## src/rtl/pc_sequencer.sv

```systemverilog
// Next-PC sequencer feeding an external return-address stack, with a mirrored stack depth.
// Define RAS_DEPTH_CHECK_EN to stop on call overflow or empty return before the stack is touched.
module pc_sequencer #(
    parameter int                 ADDR_W      = 12,
    parameter int                 STACK_DEPTH = 8,
    parameter logic [ADDR_W-1:0]  RESET_PC    = '0
) (
    input  logic              clk,
    input  logic              rst_n,
    input  logic              stall,
    input  logic              is_jump,
    input  logic              is_branch,
    input  logic              branch_taken,
    input  logic              is_call,
    input  logic              is_ret,
    input  logic              is_halt,
    input  logic [ADDR_W-1:0] target,
    input  logic [ADDR_W-1:0] pop_data,
    input  logic              overflow,
    output logic [ADDR_W-1:0] pc,
    output logic              push_sig,
    output logic              pop_sig,
    output logic [ADDR_W-1:0] push_data,
    output logic              halted,
    output logic              fault,
    output logic [3:0]        depth
);

    typedef enum logic [1:0] {
        S_RUN      = 2'd0,
        S_RET_WAIT = 2'd1,
        S_HALT     = 2'd2
    } state_t;

    localparam logic [3:0] DEPTH_MAX = 4'(STACK_DEPTH);

    state_t            state_q, state_d;
    logic [ADDR_W-1:0] pc_q, pc_d;
    logic [ADDR_W-1:0] pc_inc;
    logic [3:0]        depth_q, depth_d;
    logic              halted_q, halted_d;
    logic              fault_q, fault_d;
    logic              active;
    logic              do_ret;
    logic              do_call;
    logic              ret_ok;
    logic              call_ok;

    assign pc_inc = pc_q + 1'b1;

    // Stack strobes are live only while running unstalled and out of reset.
    assign active  = rst_n && (state_q == S_RUN) && !stall;
    assign do_ret  = active && !is_halt && is_ret;
    assign do_call = active && !is_halt && !is_ret && is_call;

`ifdef RAS_DEPTH_CHECK_EN
    assign ret_ok  = (depth_q != 4'd0);
    assign call_ok = (depth_q != DEPTH_MAX);
`else
    assign ret_ok  = 1'b1;
    assign call_ok = 1'b1;
`endif

    assign pop_sig   = do_ret && ret_ok;
    assign push_sig  = do_call && call_ok;
    assign push_data = pc_inc;
    assign pc        = pc_q;
    assign depth     = depth_q;
    assign halted    = halted_q;
    assign fault     = fault_q;

    always_comb begin
        state_d  = state_q;
        pc_d     = pc_q;
        depth_d  = depth_q;
        halted_d = halted_q;
        fault_d  = fault_q;
        case (state_q)
            S_RUN: begin
                if (!stall) begin
                    if (is_halt) begin
                        state_d  = S_HALT;
                        halted_d = 1'b1;
                    end else if (is_ret) begin
                        if (ret_ok) begin
                            state_d = S_RET_WAIT;
                            if (depth_q != 4'd0) depth_d = depth_q - 4'd1;
                        end else begin
                            state_d  = S_HALT;
                            halted_d = 1'b1;
                            fault_d  = 1'b1;
                        end
                    end else if (is_call) begin
                        if (call_ok) begin
                            pc_d = target;
                            if (depth_q != DEPTH_MAX) depth_d = depth_q + 4'd1;
                        end else begin
                            state_d  = S_HALT;
                            halted_d = 1'b1;
                            fault_d  = 1'b1;
                        end
                    end else if (is_jump || (is_branch && branch_taken)) begin
                        pc_d = target;
                    end else begin
                        pc_d = pc_inc;
                    end
                end
            end
            // Return data arrives one cycle after the pop; this state never stalls.
            S_RET_WAIT: begin
                pc_d    = pop_data;
                state_d = S_RUN;
            end
            S_HALT: begin
            end
            default: begin
                state_d = S_HALT;
            end
        endcase
        // A stack overflow report overrides whatever this cycle decoded.
        if (overflow) begin
            state_d  = S_HALT;
            halted_d = 1'b1;
            fault_d  = 1'b1;
            pc_d     = pc_q;
            depth_d  = depth_q;
        end
    end

    always_ff @(posedge clk or negedge rst_n) begin
        if (!rst_n) begin
            state_q  <= S_RUN;
            pc_q     <= RESET_PC;
            depth_q  <= 4'd0;
            halted_q <= 1'b0;
            fault_q  <= 1'b0;
        end else begin
            state_q  <= state_d;
            pc_q     <= pc_d;
            depth_q  <= depth_d;
            halted_q <= halted_d;
            fault_q  <= fault_d;
        end
    end

endmodule

```

## config.mk

```make
export PLATFORM = ihp-sg13g2
export DESIGN_NAME = pc_sequencer
export DESIGN_NICKNAME = d
export VERILOG_FILES = /design/src/rtl/pc_sequencer.sv
export SDC_FILE = /design/constraint.sdc
export NUM_CORES = 1
export LEC_CHECK = 0
export ABC_CLOCK_PERIOD_IN_PS = 1950
export BUFFER_PORTS_ARGS = -buffer_cell sg13g2_buf_2
export CAP_MARGIN = 20
export CORE_MARGIN = 17
export CORE_UTILIZATION = 53
export CTS_CLUSTER_DIAMETER = 150
export CTS_CLUSTER_SIZE = 4
export DETAILED_ROUTE_END_ITERATION = 7
export PLACE_DENSITY = 0.95
export SLEW_MARGIN = 20
export SYNTH_ARGS = -nofsm -noshare
export SYNTH_HDL_FRONTEND = slang
export SYNTH_SLANG_ARGS = --single-unit
```

## constraint.sdc

```tcl
create_clock -name clk -period 1.95 [get_ports clk]
set_input_delay 0.2925 -clock clk [delete_from_list [all_inputs] [get_ports clk]]
set_output_delay 0.2925 -clock clk [all_outputs]
set_load 0.005 [all_outputs]
```

## ihp-sg13g2_excerpts/config.mk

```make
# Excerpt of ihp-sg13g2/config.mk
# The design's config.mk overrides what is set with ?=.
export DONT_USE_CELLS += \
sg13g2_lgcp_1 \
sg13g2_sighold \
sg13g2_slgcp_1 \
sg13g2_dfrbp_2
export CORE_MARGIN ?= 17.5
export PLACE_DENSITY ?= 0.65
export MIN_ROUTING_LAYER    ?= Metal2
export MAX_ROUTING_LAYER    ?= Metal5
```

## ihp-sg13g2_excerpts/tech.lef

```lef
# Excerpt of ihp-sg13g2/lef/sg13g2_tech.lef
LAYER Metal1
  TYPE ROUTING ;
  DIRECTION HORIZONTAL ;
  PITCH 0.42 ;
  WIDTH 0.16 ;
END Metal1
LAYER Metal2
  TYPE ROUTING ;
  DIRECTION VERTICAL ;
  PITCH 0.48 ;
  WIDTH 0.20 ;
END Metal2
LAYER Metal3
  TYPE ROUTING ;
  DIRECTION HORIZONTAL ;
  PITCH 0.42 ;
  WIDTH 0.20 ;
END Metal3
LAYER Metal4
  TYPE ROUTING ;
  DIRECTION VERTICAL ;
  PITCH 0.48 ;
  WIDTH 0.20 ;
END Metal4
LAYER Metal5
  TYPE ROUTING ;
  DIRECTION HORIZONTAL ;
  PITCH 0.42 ;
  WIDTH 0.20 ;
END Metal5
# Excerpt of ihp-sg13g2/lef/sg13g2_stdcell.lef
SITE CoreSite
  CLASS CORE ;
  SIZE 0.48 BY 3.78 ;
END CoreSite
```

## ihp-sg13g2_excerpts/setRC.tcl

```tcl
# Excerpt of ihp-sg13g2/setRC.tcl
# Resistance in kohm and capacitance in pF, per um of wire. Final timing uses extracted values instead.
set_layer_rc -layer Metal2 -resistance 2.53519E-03 -capacitance 1.69121E-04
set_layer_rc -layer Metal3 -resistance 1.54329E-03 -capacitance 1.82832E-04
set_layer_rc -layer Metal4 -resistance 6.31424E-04 -capacitance 1.66454E-04
set_layer_rc -layer Metal5 -resistance 6.84051E-04 -capacitance 8.57431E-05
set_wire_rc -signal -resistance 2.07259E-03 -capacitance 1.73072E-04
set_wire_rc -clock -resistance 2.48603E-03 -capacitance 1.44812E-04
```

## ihp-sg13g2_excerpts/cells.lib

```liberty
/* Excerpt of the cell library that the flow read, with its values unchanged. Cells: for some kinds
   of gate, the type with the most total area after synthesis (run 1). Some cells of the worst setup
   path after layout (run 1) are included. Delay tables are given for some arcs of that path. The
   other tables are samples, cut to their first index points. Everything else is left out. */
/* ihp-sg13g2/lib/sg13g2_stdcell_typ_1p20V_25C.lib */
library (sg13g2_stdcell_typ_1p20V_25C) {
  delay_model : table_lookup;
  capacitive_load_unit (1,pf);
  leakage_power_unit : "1pW";
  time_unit : "1ns";
  voltage_unit : "1V";
  input_threshold_pct_fall : 50;
  input_threshold_pct_rise : 50;
  nom_temperature : 25;
  nom_voltage : 1.2;
  output_threshold_pct_fall : 50;
  output_threshold_pct_rise : 50;
  slew_lower_threshold_pct_fall : 20;
  slew_lower_threshold_pct_rise : 20;
  slew_upper_threshold_pct_fall : 80;
  slew_upper_threshold_pct_rise : 80;
  operating_conditions (sg13g2_stdcell_typ_1p20V_25C) {
    process : 1;
    temperature : 25;
    voltage : 1.2;
  }
  lu_table_template (TIMING_DELAY_7x7ds1) {
    variable_1 : input_net_transition;
    variable_2 : total_output_net_capacitance;
  }
  power_lut_template (passive_POWER_7x1ds1) {
    variable_1 : input_transition_time;
  }
  cell (sg13g2_a21oi_1) {
    area : 9.072;
    cell_leakage_power : 114.477;
    pin (Y) {
      direction : "output";
      function : "!((A1*A2)+B1)";
    }
    pin (A1) {
      direction : "input";
      capacitance : 0.00301392;
      rise_capacitance : 0.00298592;
      fall_capacitance : 0.00304192;
    }
    pin (A2) {
      direction : "input";
      capacitance : 0.00304949;
      rise_capacitance : 0.00309582;
      fall_capacitance : 0.00300316;
    }
    pin (B1) {
      direction : "input";
      capacitance : 0.00287829;
      rise_capacitance : 0.0029488;
      fall_capacitance : 0.00280779;
    }
  }
  cell (sg13g2_and4_2) {
    area : 16.3296;
    pin (X) {
      direction : "output";
      function : "(A*B*C*D)";
      timing () {
        related_pin : "C";
        timing_sense : positive_unate;
        timing_type : combinational;
        cell_rise (TIMING_DELAY_7x7ds1) {
          index_1 ("0.0186, 0.0966, 0.174, 0.3294, 0.6408, 1.263, 2.5074");
          index_2 ("0.001, 0.0468, 0.078, 0.1296, 0.216, 0.36, 0.6");
          values ( \
            "0.164102, 0.26281, 0.310518, 0.384186, 0.50492, 0.704782, 1.03735", \
            "0.193103, 0.292539, 0.340481, 0.414482, 0.535171, 0.735165, 1.06751", \
            "0.216531, 0.317117, 0.364783, 0.438867, 0.559717, 0.759816, 1.09211", \
            "0.254728, 0.358528, 0.406767, 0.480894, 0.602009, 0.801888, 1.13449", \
            "0.314731, 0.423901, 0.473836, 0.548206, 0.669364, 0.869569, 1.20195", \
            "0.400302, 0.522698, 0.574139, 0.648452, 0.769316, 0.97, 1.30226", \
            "0.518775, 0.662981, 0.719697, 0.79917, 0.922077, 1.12172, 1.45368" \
          );
        }
      }
    }
    pin (A) {
      direction : "input";
      capacitance : 0.00237367;
      rise_capacitance : 0.00236495;
      fall_capacitance : 0.0023824;
    }
    pin (B) {
      direction : "input";
      capacitance : 0.00249258;
      rise_capacitance : 0.00253172;
      fall_capacitance : 0.00245345;
    }
    pin (C) {
      direction : "input";
      capacitance : 0.00249039;
      rise_capacitance : 0.00253879;
      fall_capacitance : 0.00244199;
    }
    pin (D) {
      direction : "input";
      capacitance : 0.0024971;
      rise_capacitance : 0.00255491;
      fall_capacitance : 0.00243929;
    }
  }
  cell (sg13g2_dfrbpq_1) {
    area : 48.9888;
    cell_leakage_power : 510.516;
    pin (Q) {
      direction : "output";
      function : "IQ";
      timing () {
        related_pin : "CLK";
        timing_sense : non_unate;
        timing_type : rising_edge;
        cell_rise (TIMING_DELAY_7x7ds1) {
          index_1 ("0.0186, 0.0966, 0.174, 0.3294, 0.6408, 1.263, 2.5074");
          index_2 ("0.001, 0.0234, 0.039, 0.0648, 0.108, 0.18, 0.3");
          values ( \
            "0.156312, 0.221556, 0.264872, 0.336742, 0.456284, 0.655461, 0.98727", \
            "0.193883, 0.259702, 0.303134, 0.374646, 0.494267, 0.693571, 1.02603", \
            "0.219552, 0.28525, 0.328671, 0.400172, 0.519756, 0.718981, 1.05283", \
            "0.258003, 0.323679, 0.367198, 0.438686, 0.558207, 0.75734, 1.0894", \
            "0.313349, 0.378983, 0.422406, 0.494019, 0.613563, 0.812697, 1.14462", \
            "0.389671, 0.455303, 0.498808, 0.570266, 0.689911, 0.889149, 1.22102", \
            "0.492522, 0.55849, 0.601935, 0.673454, 0.793027, 0.992345, 1.32417" \
          );
        }
      }
    }
    pin (CLK) {
      direction : "input";
      capacitance : 0.00276968;
      rise_capacitance : 0.00296935;
      fall_capacitance : 0.00253673;
      internal_power () {
        rise_power (passive_POWER_7x1ds1) {
          index_1 ("0.0186, 0.0966");
          values ( \
            "0.0110468, 0.0106605" \
          );
        }
      }
    }
    pin (D) {
      direction : "input";
      capacitance : 0.00141962;
      rise_capacitance : 0.00140953;
      fall_capacitance : 0.00142972;
    }
    pin (RESET_B) {
      direction : "input";
      capacitance : 0.00508666;
      rise_capacitance : 0.00509659;
      fall_capacitance : 0.00507838;
    }
    ff (IQ,IQN) {
      clear : "RESET_B'";
      clocked_on : "CLK";
      next_state : "D";
    }
  }
  cell (sg13g2_nor3_1) {
    area : 9.072;
    cell_leakage_power : 95.0841;
    pin (Y) {
      direction : "output";
      function : "!(A+B+C)";
    }
    pin (A) {
      direction : "input";
      capacitance : 0.00301098;
      rise_capacitance : 0.00297013;
      fall_capacitance : 0.00305182;
    }
    pin (B) {
      direction : "input";
      capacitance : 0.00302226;
      rise_capacitance : 0.00301265;
      fall_capacitance : 0.00303188;
    }
    pin (C) {
      direction : "input";
      capacitance : 0.00289876;
      rise_capacitance : 0.00297618;
      fall_capacitance : 0.00282134;
    }
  }
  cell (sg13g2_o21ai_1) {
    area : 9.072;
    cell_leakage_power : 126.64;
    pin (Y) {
      direction : "output";
      function : "!((A1+A2)*B1)";
    }
    pin (A1) {
      direction : "input";
      capacitance : 0.00337155;
      rise_capacitance : 0.00346418;
      fall_capacitance : 0.00327892;
    }
    pin (A2) {
      direction : "input";
      capacitance : 0.0033406;
      rise_capacitance : 0.00352754;
      fall_capacitance : 0.00315366;
    }
    pin (B1) {
      direction : "input";
      capacitance : 0.00320963;
      rise_capacitance : 0.00329962;
      fall_capacitance : 0.00311964;
    }
  }
  cell (sg13g2_xnor2_1) {
    area : 14.5152;
    cell_leakage_power : 194.767;
    pin (Y) {
      direction : "output";
      function : "!(A^B)";
    }
    pin (A) {
      direction : "input";
      capacitance : 0.00562179;
      rise_capacitance : 0.00565498;
      fall_capacitance : 0.0055886;
    }
    pin (B) {
      direction : "input";
      capacitance : 0.00508831;
      rise_capacitance : 0.00510961;
      fall_capacitance : 0.00506701;
    }
  }
}
```

### After elaboration in Yosys (flattened, before gate mapping)

Cells that the tools add are included.

| word-level totals | value |
|---|---|
| bits in registers | 20 |
| output and inout bits | 32 |
| logic and storage cells | 64 |

| operators by class | value |
|---|---|
| add/subtract/negate cells | 3 |
| equality and inequality tests | 11 |
| mux-type cells | 20 |
| bitwise operators | 3 |
| reductions and logical operators | 22 |

Operator list:

| cell | count |
|---|---|
| two-way mux 12 bit | 5 |
| one-hot mux 12 bit (2 select lines) | 1 |
| two-way mux 4 bit | 4 |
| adder 12 x 1 -> 12 bit (second input constant) | 1 |
| nonzero test 2 bit | 5 |
| two-way mux 2 bit | 4 |
| != test 2 bit (second input constant) | 4 |
| != test 4 bit (second input constant) | 2 |
| logical AND 1 bit | 7 |
| AND reduction 7 bit | 1 |
| one-hot mux 2 bit (3 select lines) | 1 |
| AND reduction 3 bit | 2 |
| two-way mux 1 bit | 5 |
| AND reduction 5 bit | 1 |
| adder 4 x 1 -> 4 bit (second input constant) | 1 |
| != test 2 x 1 -> 1 bit (second input constant) | 2 |
| nonzero test 4 bit | 1 |
| subtractor 4 x 1 -> 4 bit (second input constant) | 1 |
| zero test 1 bit | 3 |
| != test 3 bit (second input constant) | 1 |
| inverter 1 bit | 3 |
| == test 2 x 1 -> 1 bit (second input constant) | 1 |
| == test 2 bit (second input constant) | 1 |
| zero test 2 bit | 1 |
| logical OR 1 bit | 1 |

### Longest topological paths before layout

Gate-level depths: netlist (run 1).

| logic depth | value |
|---|---|
| word-level depth | 8 |
| depth in mapped cells | 7 |
| mapped depth without buffers | 5 |

### Worst setup path before layout (run 1)

No wires, ideal clock.

| timing path | value |
|---|---|
| kind | register to output |
| start | reg pc_q[0] (netlist: pc[0]) |
| end | out push_data[11] |
| arrival time | 0.875 ns |
| data required time | 1.657 ns |
| slack | 0.783 ns |
| cell stages (with the launch flop) | 6 |
| cells stage by stage | dfrbpq_1 and4_1 buf_4 and4_2 nand2_2 xnor2_1 |

| on the way | value |
|---|---|
| cells in the longest elaborated chain, start to end | 1 |

Ends and longest elaborated chain:

| what | line | source |
|---|---|---|
| start, declared | 38 | `logic [ADDR_W-1:0] pc_q, pc_d;` |
| start signal, assigned | 139 | `pc_q <= pc_d;` |
| adder 12 x 1 -> 12 bit | 49 | `assign pc_inc = pc_q + 1'b1;` |
| end, declared | 23 | `output logic [ADDR_W-1:0] push_data,` |

Every way passes these cells.

### Final worst setup path (run 1)

Ends and elaborated chain as after synthesis.

### Use of the excerpt's cells after synthesis (run 1)

Instances and area:

| cell | count | total area (µm²) |
|---|---|---|
| dfrbpq_1 | 20 | 979.8 |
| o21ai_1 | 19 | 172.4 |
| xnor2_1 | 11 | 159.7 |
| a21oi_1 | 13 | 117.9 |
| nor3_1 | 10 | 90.7 |
| and4_2 | 1 | 16.3 |
| other types (25) | 88 | 870.7 |
| all cells | 162 | 2,407.5 |

### Slew, load and delay along the final worst setup path (run 1)

Extracted parasitics: loads include the wires, and delays are computed at the effective capacitance, not at the whole load.

| start of the path | value |
|---|---|
| kind | register to output |
| clock arrival at the launching flip-flop | 0.1904 ns |

Arcs:

| cell | timing arc | transitions | wire delay to the input (ns) | slew at the input (ns) | fanout | output load (pF) | arc delay (ns) | output arrival (ns) |
|---|---|---|---|---|---|---|---|---|
| dfrbpq_1 | CLK -> Q | rise -> rise | 0.0000 | 0.0552 | 8 | 0.0372 | 0.2773 | 0.4677 |
| and4_1 | A -> X | rise -> rise | 0.0005 | 0.1558 | 7 | 0.0364 | 0.2847 | 0.7529 |
| and4_2 | C -> X | rise -> rise | 0.0008 | 0.1642 | 5 | 0.0300 | 0.2768 | 1.0305 |
| nand2_2 | B -> Y | rise -> fall | 0.0005 | 0.0952 | 2 | 0.0118 | 0.0835 | 1.1146 |
| xnor2_1 | B -> Y | fall -> fall | 0.0001 | 0.0628 | 1 | 0.0034 | 0.1000 | 1.2146 |
| buf_2 | A -> X | fall -> fall | 0.0000 | 0.0462 | 1 | 0.0085 | 0.0840 | 1.2986 |

| end of the path | value |
|---|---|
| arrival time | 1.2987 ns |
| data required time | 1.6575 ns |
| slack | 0.3588 ns |

==> results of run 1 <==
-- worst reg2reg max path: cells and delay by family (launching register included) --
| kind | cells | stage delay, ps |
|---|---|---|
| compound gates | 2 | 200 |
| flops | 1 | 280 |
| simple gates | 3 | 650 |
-- final cells by class --
| cell class | count | area, sq um |
|---|---|---|
| repair buffers | 76 | 670 |
| flip-flops and latches | 20 | 980 |
| fillers | 217 | 1250 |
| multi-input cells | 122 | 1290 |
| inverters | 11 | 59.9 |
| clock buffers | 5 | 45.4 |
-- registers in the layout (all words and copies together), names as in the netlist --
| register | count |
|---|---|
| pc | 12 |
| depth | 4 |
| state_q | 2 |
| fault | 1 |
| halted | 1 |
-- worst paths after layout --
check / depth (start not counted) / endpoint / from
max: 5 / push_data[11] / pc[0]$_DFFE_PN0P_
min: 1 / state_q[1]$_DFFE_PN0P_ / rst_n
max reg2reg: 5 / pc[11]$_DFFE_PN0P_ / pc[0]$_DFFE_PN0P_
min reg2reg: 1 / depth[3]$_DFFE_PN0P_ / depth[3]$_DFFE_PN0P_
max in group asynchronous: 3 / pc[0]$_DFFE_PN0P_ / rst_n
min in group clk: 3 / pc[2]$_DFFE_PN0P_ / pop_data[2]
-- cell usage after synthesis --
cell	n	area (sq um)
sg13g2_or3_1	1	12.7
sg13g2_nor2_1	9	65.3
sg13g2_nor3_1	10	90.7
sg13g2_o21ai_1	19	172
sg13g2_dfrbpq_1	20	980
sg13g2_nor4_1	1	10.9
sg13g2_buf_4	1	14.5
sg13g2_a221oi_1	2	29.0
sg13g2_inv_1	11	59.9
sg13g2_a21o_1	2	25.4
sg13g2_nor2b_1	2	18.1
sg13g2_nand3_1	6	54.4
sg13g2_nand2_2	1	10.9
sg13g2_xor2_1	6	87.1
sg13g2_or2_1	2	18.1
sg13g2_and4_2	1	16.3
sg13g2_buf_1	3	21.8
sg13g2_nand2b_1	3	27.2
sg13g2_and2_1	6	54.4
sg13g2_nor4_2	1	21.8
sg13g2_a22oi_1	5	54.2
sg13g2_xnor2_1	11	160
sg13g2_a21oi_1	13	118
sg13g2_nor2b_2	1	12.7
sg13g2_mux2_1	2	36.3
sg13g2_nand2_1	8	58.1
sg13g2_nand4_1	2	21.8
sg13g2_or4_1	2	29.0
sg13g2_buf_2	5	45.4
sg13g2_and4_1	3	43.5
sg13g2_and3_1	3	38.1
-- routing by layer --
metal,global-route usage,vias up,share of wire
Metal5,0,-,0
Metal4,0,0,0.030
Metal3,0.123,37,0.43
Metal2,0.220,618,0.54
Metal1,-,729,-
-- cells by family after synthesis --
group | after synthesis | share of synthesized area
AND/OR/NAND/NOR | 62 | 0.251
AO/OA/AOI/OAI | 41 | 0.166
flip-flops | 20 | 0.407
buffers and inverters | 20 | 0.0588
XOR/XNOR | 17 | 0.102
multiplexers | 2 | 0.0151
-- power by group through the flow --
stage	sequential, mW	clock, mW	combinational (mW)
detailed placement	0.567	0	0.0870
floorplan	0.566	0	0.0359
global placement	0.567	0	0.0850
global route	0.559	0.153	0.0964
finish	0.559	0.133	0.0873
CTS	0.558	0.136	0.0877
-- stage by stage --
step	std cells	worst slack, ps	utilization	instance area (sq um)
2_1_floorplan	162	783	-	2410
3_3_place_gp	229	653	0.699	3000
3_5_place_dp	229	593	0.699	3000
4_1_cts	234	347	0.709	3040
5_1_grt	234	264	0.709	3040
6_report	234	359	0.709	3040
==> summary by stage, run 1 <==
Synthesis
For this run, the number of Yosys warnings is 1. The fraction of the yosys area taken by sequential cells is 0.407. The flip-flop and latch count after synthesis is 20.

The total standard cell area after synthesis is 2410 sq um. The cell count after synthesis came out at around 160. When the netlist entered floorplanning its net count stood at 196. The unique cell type count in the Yosys netlist is 31. The average instance in the mapped netlist occupies 14.9 sq um.

CTS
TritonCTS built the clock tree. The clock root buffer master is sg13g2_buf_2. The number of levels the H-tree was split into is 2. Hold repair after CTS inserted 0 buffers.

The tree built by TritonCTS fans out to 20 sinks. The number of buffers between clock root and the deepest sink is 2. After clock tree synthesis, the clock-pin slew on the worst setup and hold paths is 60 ps.

The clock latency on the worst-skew pair is 190 ps. The post-cts resize count is 0. The number of setup buffers added after CTS is 0.

The number of CTS-inserted buffers is 5.

Power and ir drop
In this run the power spent charging and discharging nets is approximately 0.13 mW. The worst-case IR drop observed on VDD is 2520 uV. The switching power share of the total is 0.170. For this design the static power due to leakage is 96.0 nW. Internal power comes to 0.646 mW. The share of total power dissipated in combinational logic is 0.112. Of the total power, registers draw 0.717. For this design the ratio of total power to cell area is between 200 and 300 nW/um^2.

The share of total power dissipated in the clock network is 0.171. Total power for the finished layout comes to 0.779 mW.

GRT
The global-route congestion overflow total is 0. Entering global routing, the biggest net connects 9 pins. The via count of the first global-routing pass is 1413. The first global-routing pass estimated between 9000 and 10000 um of wire. The overall track demand over capacity in global routing is 0.0824. The number of antenna violations at the first check in global routing is 0.

Floorplan
The number of cell rows is 17. The floorplan die area is 10300 sq um. In this run the count of I/O pins placed on the die edge is 66.

The floorplan step defined a core boundary enclosing 4290 sq um. The height of the die is 101 um. For this configuration, the core starts out at a cell density of 0.562.

The count of inserted tapcells is 0. In this run the horizontal extent of the chip is 101 um.

Final layout
In the final layout, the share of cells above drive strength 1 is 0.316. The total inserted antenna cells is 0. After the last flow step, the layout net total stands at 270.

The library cells used most frequently in the layout, excluding fill and tap cells, are sg13g2_buf_2, sg13g2_dfrbpq_1, sg13g2_o21ai_1. From synthesis to final layout, the design area changed by 26.3%. Leaving out fill and tap cells, the most frequent cell in the layout is sg13g2_buf_2.

Worst setup path
The endpoint arrival time on the critical path is 1300 ps. The setup path with the least slack is of type reg2out. STA classifies the critical path endpoint as a primary output. STA classifies the critical path startpoint as a flip-flop. The critical path's largest stage delay is around 280 ps. For this design, the slowest cell found on the critical path is sg13g2_dfrbpq_1. Along the worst path, the maximum fanout reaches 8. The endpoint required time on the critical path is 1660 ps. Among cell families on the critical path, the largest total delay comes from simple AND/OR/NAND/NOR gates. The setup slack of the worst register-to-register path is 700 ps. The critical path goes through and4_1 -> and4_2 -> nand2_2 -> xnor2_1 -> buf_2. Together, buffers and inverters on the worst path number 1.

STA
The total count of max-transition violations in the final report is 0. The tightest hold margin is 302 ps. The normalized max-slew margin is 0.892. The measured slew at the worst slew-check pin is 271 ps. Setup violations remaining at the end of the flow were counted as 0. The number of hold violations in the final report is 0.

The setup TNS is 0 ps. The post-route fraction of the period consumed by the critical path is 0.816. Setup repair after global routing left no endpoint under its margin. The max-fanout violation count is 0. The highest attainable clock frequency is 0.628 GHz. The clock arrives with roughly 4.6 ps of skew. The smallest clock period supported by the final layout is computed as between 1500 and 2000 ps.

Placement
The routability-driven placement congestion ratio is ~0.56. The placed wire-length estimate after detailed placement is ~4900 um. The number of buffers inserted by port buffering is 65.

Detailed routing
In the routed layout, each cell is associated on average with a via count of 5.91. The count of vias placed by the detailed router is 1384. The violation count after the first detailed-routing iteration is 74. The remaining routing DRC violations is 0.

The sum of routed wire segments on Metal2 is 3140 um. After detailed routing, the average wire length per cell comes to 24.9 um. The remaining number of nets flagged by the antenna check after routing is 0.

The first TritonRoute pass finished after 4 iterations. After detailed routing, the Metal3 layer carries 2500 um of wire. For this block, the routed nets add up to 5820 um of wire. The amount of wire on Metal4 after detailed routing is 177 um.

Min path
The class of the tightest hold or removal check is in2async.

Run status
The flow ran to the end, and the final reports show no timing, DRC or antenna violations.

Flow run
Across the run, the number of max-cap violations was 0.
Power figures use the tool's default switching activity.
==> run 2, diff against run 1 <==
- ABC_CLOCK_PERIOD_IN_PS: 1950 -> 1300
- CORE_UTILIZATION: 53 -> 44
- PLACE_DENSITY: 0.95 -> 0.86
- clock period: 1.95 -> 1.3 ns (I/O delays scaled with it)
==> summary by stage, run 2 (synthesis results as in run 1) <==
STA
The number of hold violations in the final report is 0 (unchanged). Static timing analysis puts the maximum clock frequency at slightly below 0.8 GHz. The max-fanout violation count was 0 (unchanged). The clock skew after layout is 1.63 ps (-3.02 ps). The measured slew at the worst slew-check pin is 214 ps (-56.7 ps). The post-route fraction of the period consumed by the critical path is 0.981. The total count of max-transition violations in the final report was 0 (unchanged). The number of setup violations in the final report is 0 (unchanged).

The normalized max-slew margin is 0.915 (+0.0226). For the finished layout, the period the worst path requires is roughly 1300 ps. Setup repair after global routing could not meet its margin everywhere. The setup TNS is 0 ps (unchanged).

Run status
The run finished with clean final reports.

Floorplan
The starting density of the core is 0.456 (-0.105). The number of cell rows is 19 (+2). The die outline width was 108 um (+6.5%).

The number of placed I/O pins is 66 (unchanged). The height of the die is 108 um (+6.5%). The core region area is 5270 sq um (+23%). The count of inserted tapcells is 0 (unchanged). The floorplan die area is 11700 sq um (+13%).

CTS
The number of levels the H-tree was split into is 2 (unchanged). The CTS tree is built. The number of CTS-inserted buffers is 5 (unchanged). The number of buffers between clock root and the deepest sink was 2 (unchanged). The root buffer cell chosen for the clock tree is sg13g2_buf_4. The total of hold buffers inserted after clock tree synthesis is 0 (unchanged). The clock transition at the registers of the reported paths was 40 ps (-20 ps). The clock latency on the worst-skew pair is 180 ps (about the same). The TritonCTS sink count was 20 (unchanged).

Power and ir drop
The power per unit of standard cell area is 390 nW/um^2 (+52%). The reported leakage power came to 147 nW (+53%). The worst IR drop on VDD is 5870 uV (+130%).

Final layout
The area used by sequential logic in the layout came to 989 sq um (+0.93%). The layout overhead on the synthesized area is 32.2%. The design area is 3180 sq um (+4.7%).

The flip-flop count of the largest register after layout was 12 (unchanged). The total area of multi-input combinational cells is 1290 sq um (+0.14%). The number of nets at the end of the flow came to 284 (+5.2%).

The share of layout cells above drive strength 1 was 0.327 (+0.0104). The fill cell total of the finished layout was 312 (+44%). The total inserted antenna cells is 0 (unchanged).

The library cell used most frequently in the layout, excluding fill and tap cells, is sg13g2_buf_2. In the layout the commonest cells are sg13g2_buf_2, sg13g2_buf_1, sg13g2_o21ai_1.

Detailed routing
The remaining routing DRC violations is 0 (unchanged). The iteration count of the initial detailed-routing pass was 4 (unchanged). The routed wire length on Metal3 is 2560 um (+2.1%). The count of vias placed by the detailed router came to 1392 (+0.58%). The amount of wire on Metal4 after detailed routing is 154 um (-13%). The total wirelength of the detailed-routed design is 5970 um (+2.5%). The routed wire length per instance is 24.1 um (-3.3%). The violation count after the first detailed-routing iteration is 70 (-5.4%). The average vias per placed instance is 5.61 (-5.1%). The sum of routed wire segments on Metal2 is 3260 um (+3.7%).

The remaining number of nets flagged by the antenna check after routing is 0 (unchanged).

GRT
The largest net degree at the start of global routing is 9 (unchanged). The global-route wire length before repair is 9010 um (-4.8%). The global-route congestion overflow total is 0 (unchanged). The overall track demand over capacity in global routing is 0.0707 (-0.0117). The number of antenna violations at the first check in global routing came to 0 (unchanged). The via count of the first global-routing pass is 1403 (-0.71%).

Worst setup path
The largest driver fanout on the critical path is 4 (-4). STA classifies the critical path endpoint as a primary output. STA classifies the critical path startpoint as a flip-flop. The endpoint required time on the critical path is 1110 ps (-550 ps). The endpoint arrival time on the critical path is 1080 ps (-220 ps). The category of the most critical setup path is reg2out.

Placement
The routability-driven placement congestion ratio was 0.541 (-3.8%). The placed wire-length estimate after detailed placement is 4710 um (-3.5%). The cell area reported after detailed placement came to 3030 sq um (+1.2%). The number of buffers inserted by port buffering is 65 (unchanged).

Flow run
The number of max-capacitance violations reported was 0 (unchanged).

Min path
The tightest min-delay check is of the in2reg type.
==> run 2: metrics by stage <==
step | hold slack [ps] | std cells | power, mW | utilization | setup slack (ps)
after floorplan | 281 | 162 | 0.902 | - | 227
after global placement | 291 | 234 | 0.977 | 0.575 | 170
after detailed placement | 293 | 234 | 0.980 | 0.575 | 140
after CTS | 213 | 241 | 1.25 | 0.593 | 2.51
after global routing | 211 | 248 | 1.28 | 0.603 | -34.1
final | 217 | 248 | 1.24 | 0.603 | 24.3
==> run 2: path summary, 6_finish.rpt <==
check / from / endpoint / slack [ps] / depth (start not counted)
setup reg to reg: pc[0]$_DFFE_PN0P_ / pc[11]$_DFFE_PN0P_ / 80 / 6
hold reg to reg: depth[3]$_DFFE_PN0P_ / depth[3]$_DFFE_PN0P_ / 300 / 1
min in group asynchronous: rst_n / pc[8]$_DFFE_PN0P_ / 250 / 1
max in group asynchronous: rst_n / pc[1]$_DFFE_PN0P_ / 770 / 2
setup / recovery: pc[0]$_DFFE_PN0P_ / push_data[11] / 20 / 5
hold / removal: overflow / fault$_DFFE_PN0P_ / 220 / 2
==> run 2: report_power, final <==
part           switching [mW]  internal (mW)
sequential             0.0125          0.829
clock                   0.124          0.141
combinational          0.0636         0.0715
total                   0.200           1.04
==> run 2: timing repair <==
item / in CTS / in global routing
setup buffers: 2 / 7
gates resized for setup: 6 / 1
gates cloned: 0 / 0
setup endpoints to repair: 4 / 6
pin swaps: 2 / 5
==> run 2: final cells by class <==
type,count,area share
Sequential cell,20,0.311
Clock buffer,5,0.0228
Timing Repair Buffer,90,0.243
Inverter,11,0.0188
Multi-Input combinational cell,122,0.405
==> run 2: critical path: stages, from the launching register on <==
cell and delay (ps):
sg13g2_dfrbpq_1 190, sg13g2_and4_2 220, sg13g2_and4_2 230, sg13g2_nand2_2 70
sg13g2_xnor2_1 110, sg13g2_buf_2 90
==> run 2: per-layer routing <==
layer / share of wire / vias up / GRT usage
Metal5: 0 / - / 0
Metal3: 0.43 / 33 / 0.108
Metal4: 0.026 / 0 / 0
Metal2: 0.55 / 606 / 0.184
Metal1: - / 753 / -
==> run 3, diff against run 2 <==
- MAX_ROUTING_LAYER: not set -> Metal4
==> summary by stage, run 3 (synthesis results as in run 1) <==
CTS
The clock transition at the registers of the reported paths came to 40 ps (about the same). The total of hold buffers inserted after clock tree synthesis came to 0 (unchanged). The number of CTS-inserted buffers is 5 (unchanged). The TritonCTS sink count is 20 (unchanged).

TritonCTS built the clock tree. The number of buffers between clock root and the deepest sink was 2 (unchanged). The clock latency on the worst-skew pair is 180 ps (about the same). The clock root buffer master is sg13g2_buf_4. The number of levels the H-tree was split into is 2 (unchanged).

GRT
The largest net degree at the start of global routing was 9 (unchanged). The overall track demand over capacity in global routing is 0.0984 (+0.0277). The busiest metal layer after global routing is Metal2. The Metal3 usage in global routing is 0.108 (+0.000323).

The global-route track usage on Metal4 came to 0 (unchanged). The global-route congestion overflow total is 0 (unchanged). The via count of the first global-routing pass is 1418 (+1.1%). The global-route wire length before repair is 8990 um (-0.24%). The number of antenna violations at the first check in global routing came to 0 (unchanged). The global-route track usage on Metal2 came to 0.184 (-0.000426).

Final layout
The number of nets at the end of the flow is 284 (unchanged). The fill cell total of the finished layout came to 312 (unchanged). In the layout the commonest cells are sg13g2_buf_2, sg13g2_buf_1, sg13g2_o21ai_1. The share of layout cells above drive strength 1 came to 0.327 (unchanged). The utilization after layout is 0.603 (unchanged). Leaving out fill and tap cells, the most frequent cell in the layout is sg13g2_buf_2. The area used by sequential logic in the layout is 989 sq um (unchanged). The flip-flop count of the largest register after layout was 12 (unchanged). The design area is 3180 sq um (unchanged).

The layout overhead on the synthesized area is 32.2% (unchanged). The total inserted antenna cells is 0 (unchanged). The total area of multi-input combinational cells is 1290 sq um (unchanged).

Worst setup path
The setup slack of the worst register-to-register path is 60 ps (-20 ps). The largest driver fanout on the critical path is 4 (unchanged). The endpoint arrival time on the critical path is 1070 ps (about the same).

The category of the most critical setup path is reg2out. The endpoint required time on the critical path came to 1110 ps (about the same). The reg-to-reg endpoint is pc[11]$_DFFE_PN0P_.

The path depth of the worst reg2reg path was 6 (unchanged). STA classifies the critical path startpoint as a flip-flop. The critical path capture point type is a primary output.

The worst register-to-register path begins at pc[0]$_DFFE_PN0P_.

Placement
The cell area reported after detailed placement was 3030 sq um (unchanged). The number of buffers inserted by port buffering is 65 (unchanged). The routability-driven placement congestion ratio is 0.682 (+26%). The placed wire-length estimate after detailed placement was 4710 um (unchanged).

Min path
The worst hold path depth is 2 (unchanged). The worst hold path begins at overflow. The class of the tightest hold or removal check is in2reg. The worst hold path endpoint is fault$_DFFE_PN0P_.

Detailed routing
The average vias per placed instance is 5.63 (+0.22%). The remaining number of nets flagged by the antenna check after routing came to 0 (unchanged). The iteration count of the initial detailed-routing pass is 4 (unchanged). The remaining routing DRC violations is 0 (unchanged). The routed wire length per instance is 24.1 um (about the same). The count of vias placed by the detailed router is 1395 (+0.22%).

The violation count after the first detailed-routing iteration is 82 (+17%). The total wirelength of the detailed-routed design is 5970 um (about the same).

STA
The tightest hold margin is 218 ps (+0.365 ps). The number of hold violations in the final report is 0 (unchanged). The post-layout minimum cycle time is 1270 ps (-5.91 ps). The post-route fraction of the period consumed by the critical path is 0.977 (-0.00454).

The highest attainable clock frequency is 0.788 GHz (+0.46%). The number of setup violations in the final report came to 0 (unchanged). The setup TNS was 0 ps (unchanged). The max-fanout violation count is 0 (unchanged).

The clock skew after layout is 1.84 ps (+0.205 ps). Setup repair after global routing could not meet its margin everywhere. The total count of max-transition violations in the final report came to 0 (unchanged). The measured slew at the worst slew-check pin is 213 ps (-1.00 ps). The normalized max-slew margin is 0.915 (about the same).

Power and ir drop
The worst IR drop on VDD is 5890 uV (+0.36%). The total power of the final layout is 1.24 mW (about the same). The power per unit of standard cell area is 390 nW/um^2 (about the same).

The reported leakage power is 147 nW (unchanged).

Flow run
The number of max-capacitance violations reported is 0 (unchanged).

Floorplan
The number of cell rows was 19 (unchanged). The floorplan die area is 11700 sq um (unchanged). The height of the die is 108 um (unchanged). The number of placed I/O pins is 66 (unchanged). The core region area was 5270 sq um (unchanged). The starting density of the core is 0.456 (unchanged). The count of inserted tapcells is 0 (unchanged). The die outline width is 108 um (unchanged).

Run status
The run finished with clean final reports.
==> run 3: cell counts in the layout (fill, tap and decap cells not counted) <==
No cell type changed its count.
==> run 3: stage by stage <==
step | cells | worst slack, ps
2_1_floorplan | 162 | 227
6_report | 248 | 30.2
5_1_grt | 248 | -34.0
3_3_place_gp | 234 | 170
3_5_place_dp | 234 | 140
4_1_cts | 241 | 2.51
==> run 3: how the worst max path moves through the flow <==
stage               slack (ps)                  to  depth (start not counted)               from
CTS                          3       push_data[11]                          5  pc[1]$_DFFE_PN0P_
floorplan                  230  pc[11]$_DFFE_PN0P_                          6  pc[0]$_DFFE_PN0P_
detailed placement         140       push_data[11]                          5  pc[1]$_DFFE_PN0P_
global route               -30       push_data[11]                          5  pc[0]$_DFFE_PN0P_
global placement           170       push_data[11]                          5  pc[1]$_DFFE_PN0P_
finish                      30       push_data[11]                          5  pc[0]$_DFFE_PN0P_
==> run 3: metal layers <==
metal	routed length, um	up-vias
Metal1	-	752
Metal3	2540	28
Metal2	3290	615
Metal4	134	0
Metal5	0	-
==> run 3: power breakdown <==
part           internal [mW]  switching (mW)  total (mW)
clock network          0.141           0.123       0.265
registers              0.829          0.0128       0.842
logic                 0.0715          0.0639       0.135
==> run 3: critical path: stages (launching register included) <==
cell             delay, ps
sg13g2_dfrbpq_1        190
sg13g2_and4_2          220
sg13g2_and4_2          230
sg13g2_nand2_2          70
sg13g2_xnor2_1         100
sg13g2_buf_2            80
==> run 3: cell type report <==
class                   instances  share of cell area
clock buffers                   5              0.0228
inverters                      11              0.0188
multi-input cells             122               0.405
flip-flops and latches         20               0.311
repair buffers                 90               0.243
==> run 3: what timing repair did <==
action	in CTS	in global routing
setup endpoints to repair	4	6
setup buffers	2	7
resized for setup	6	1
pin swaps	2	5
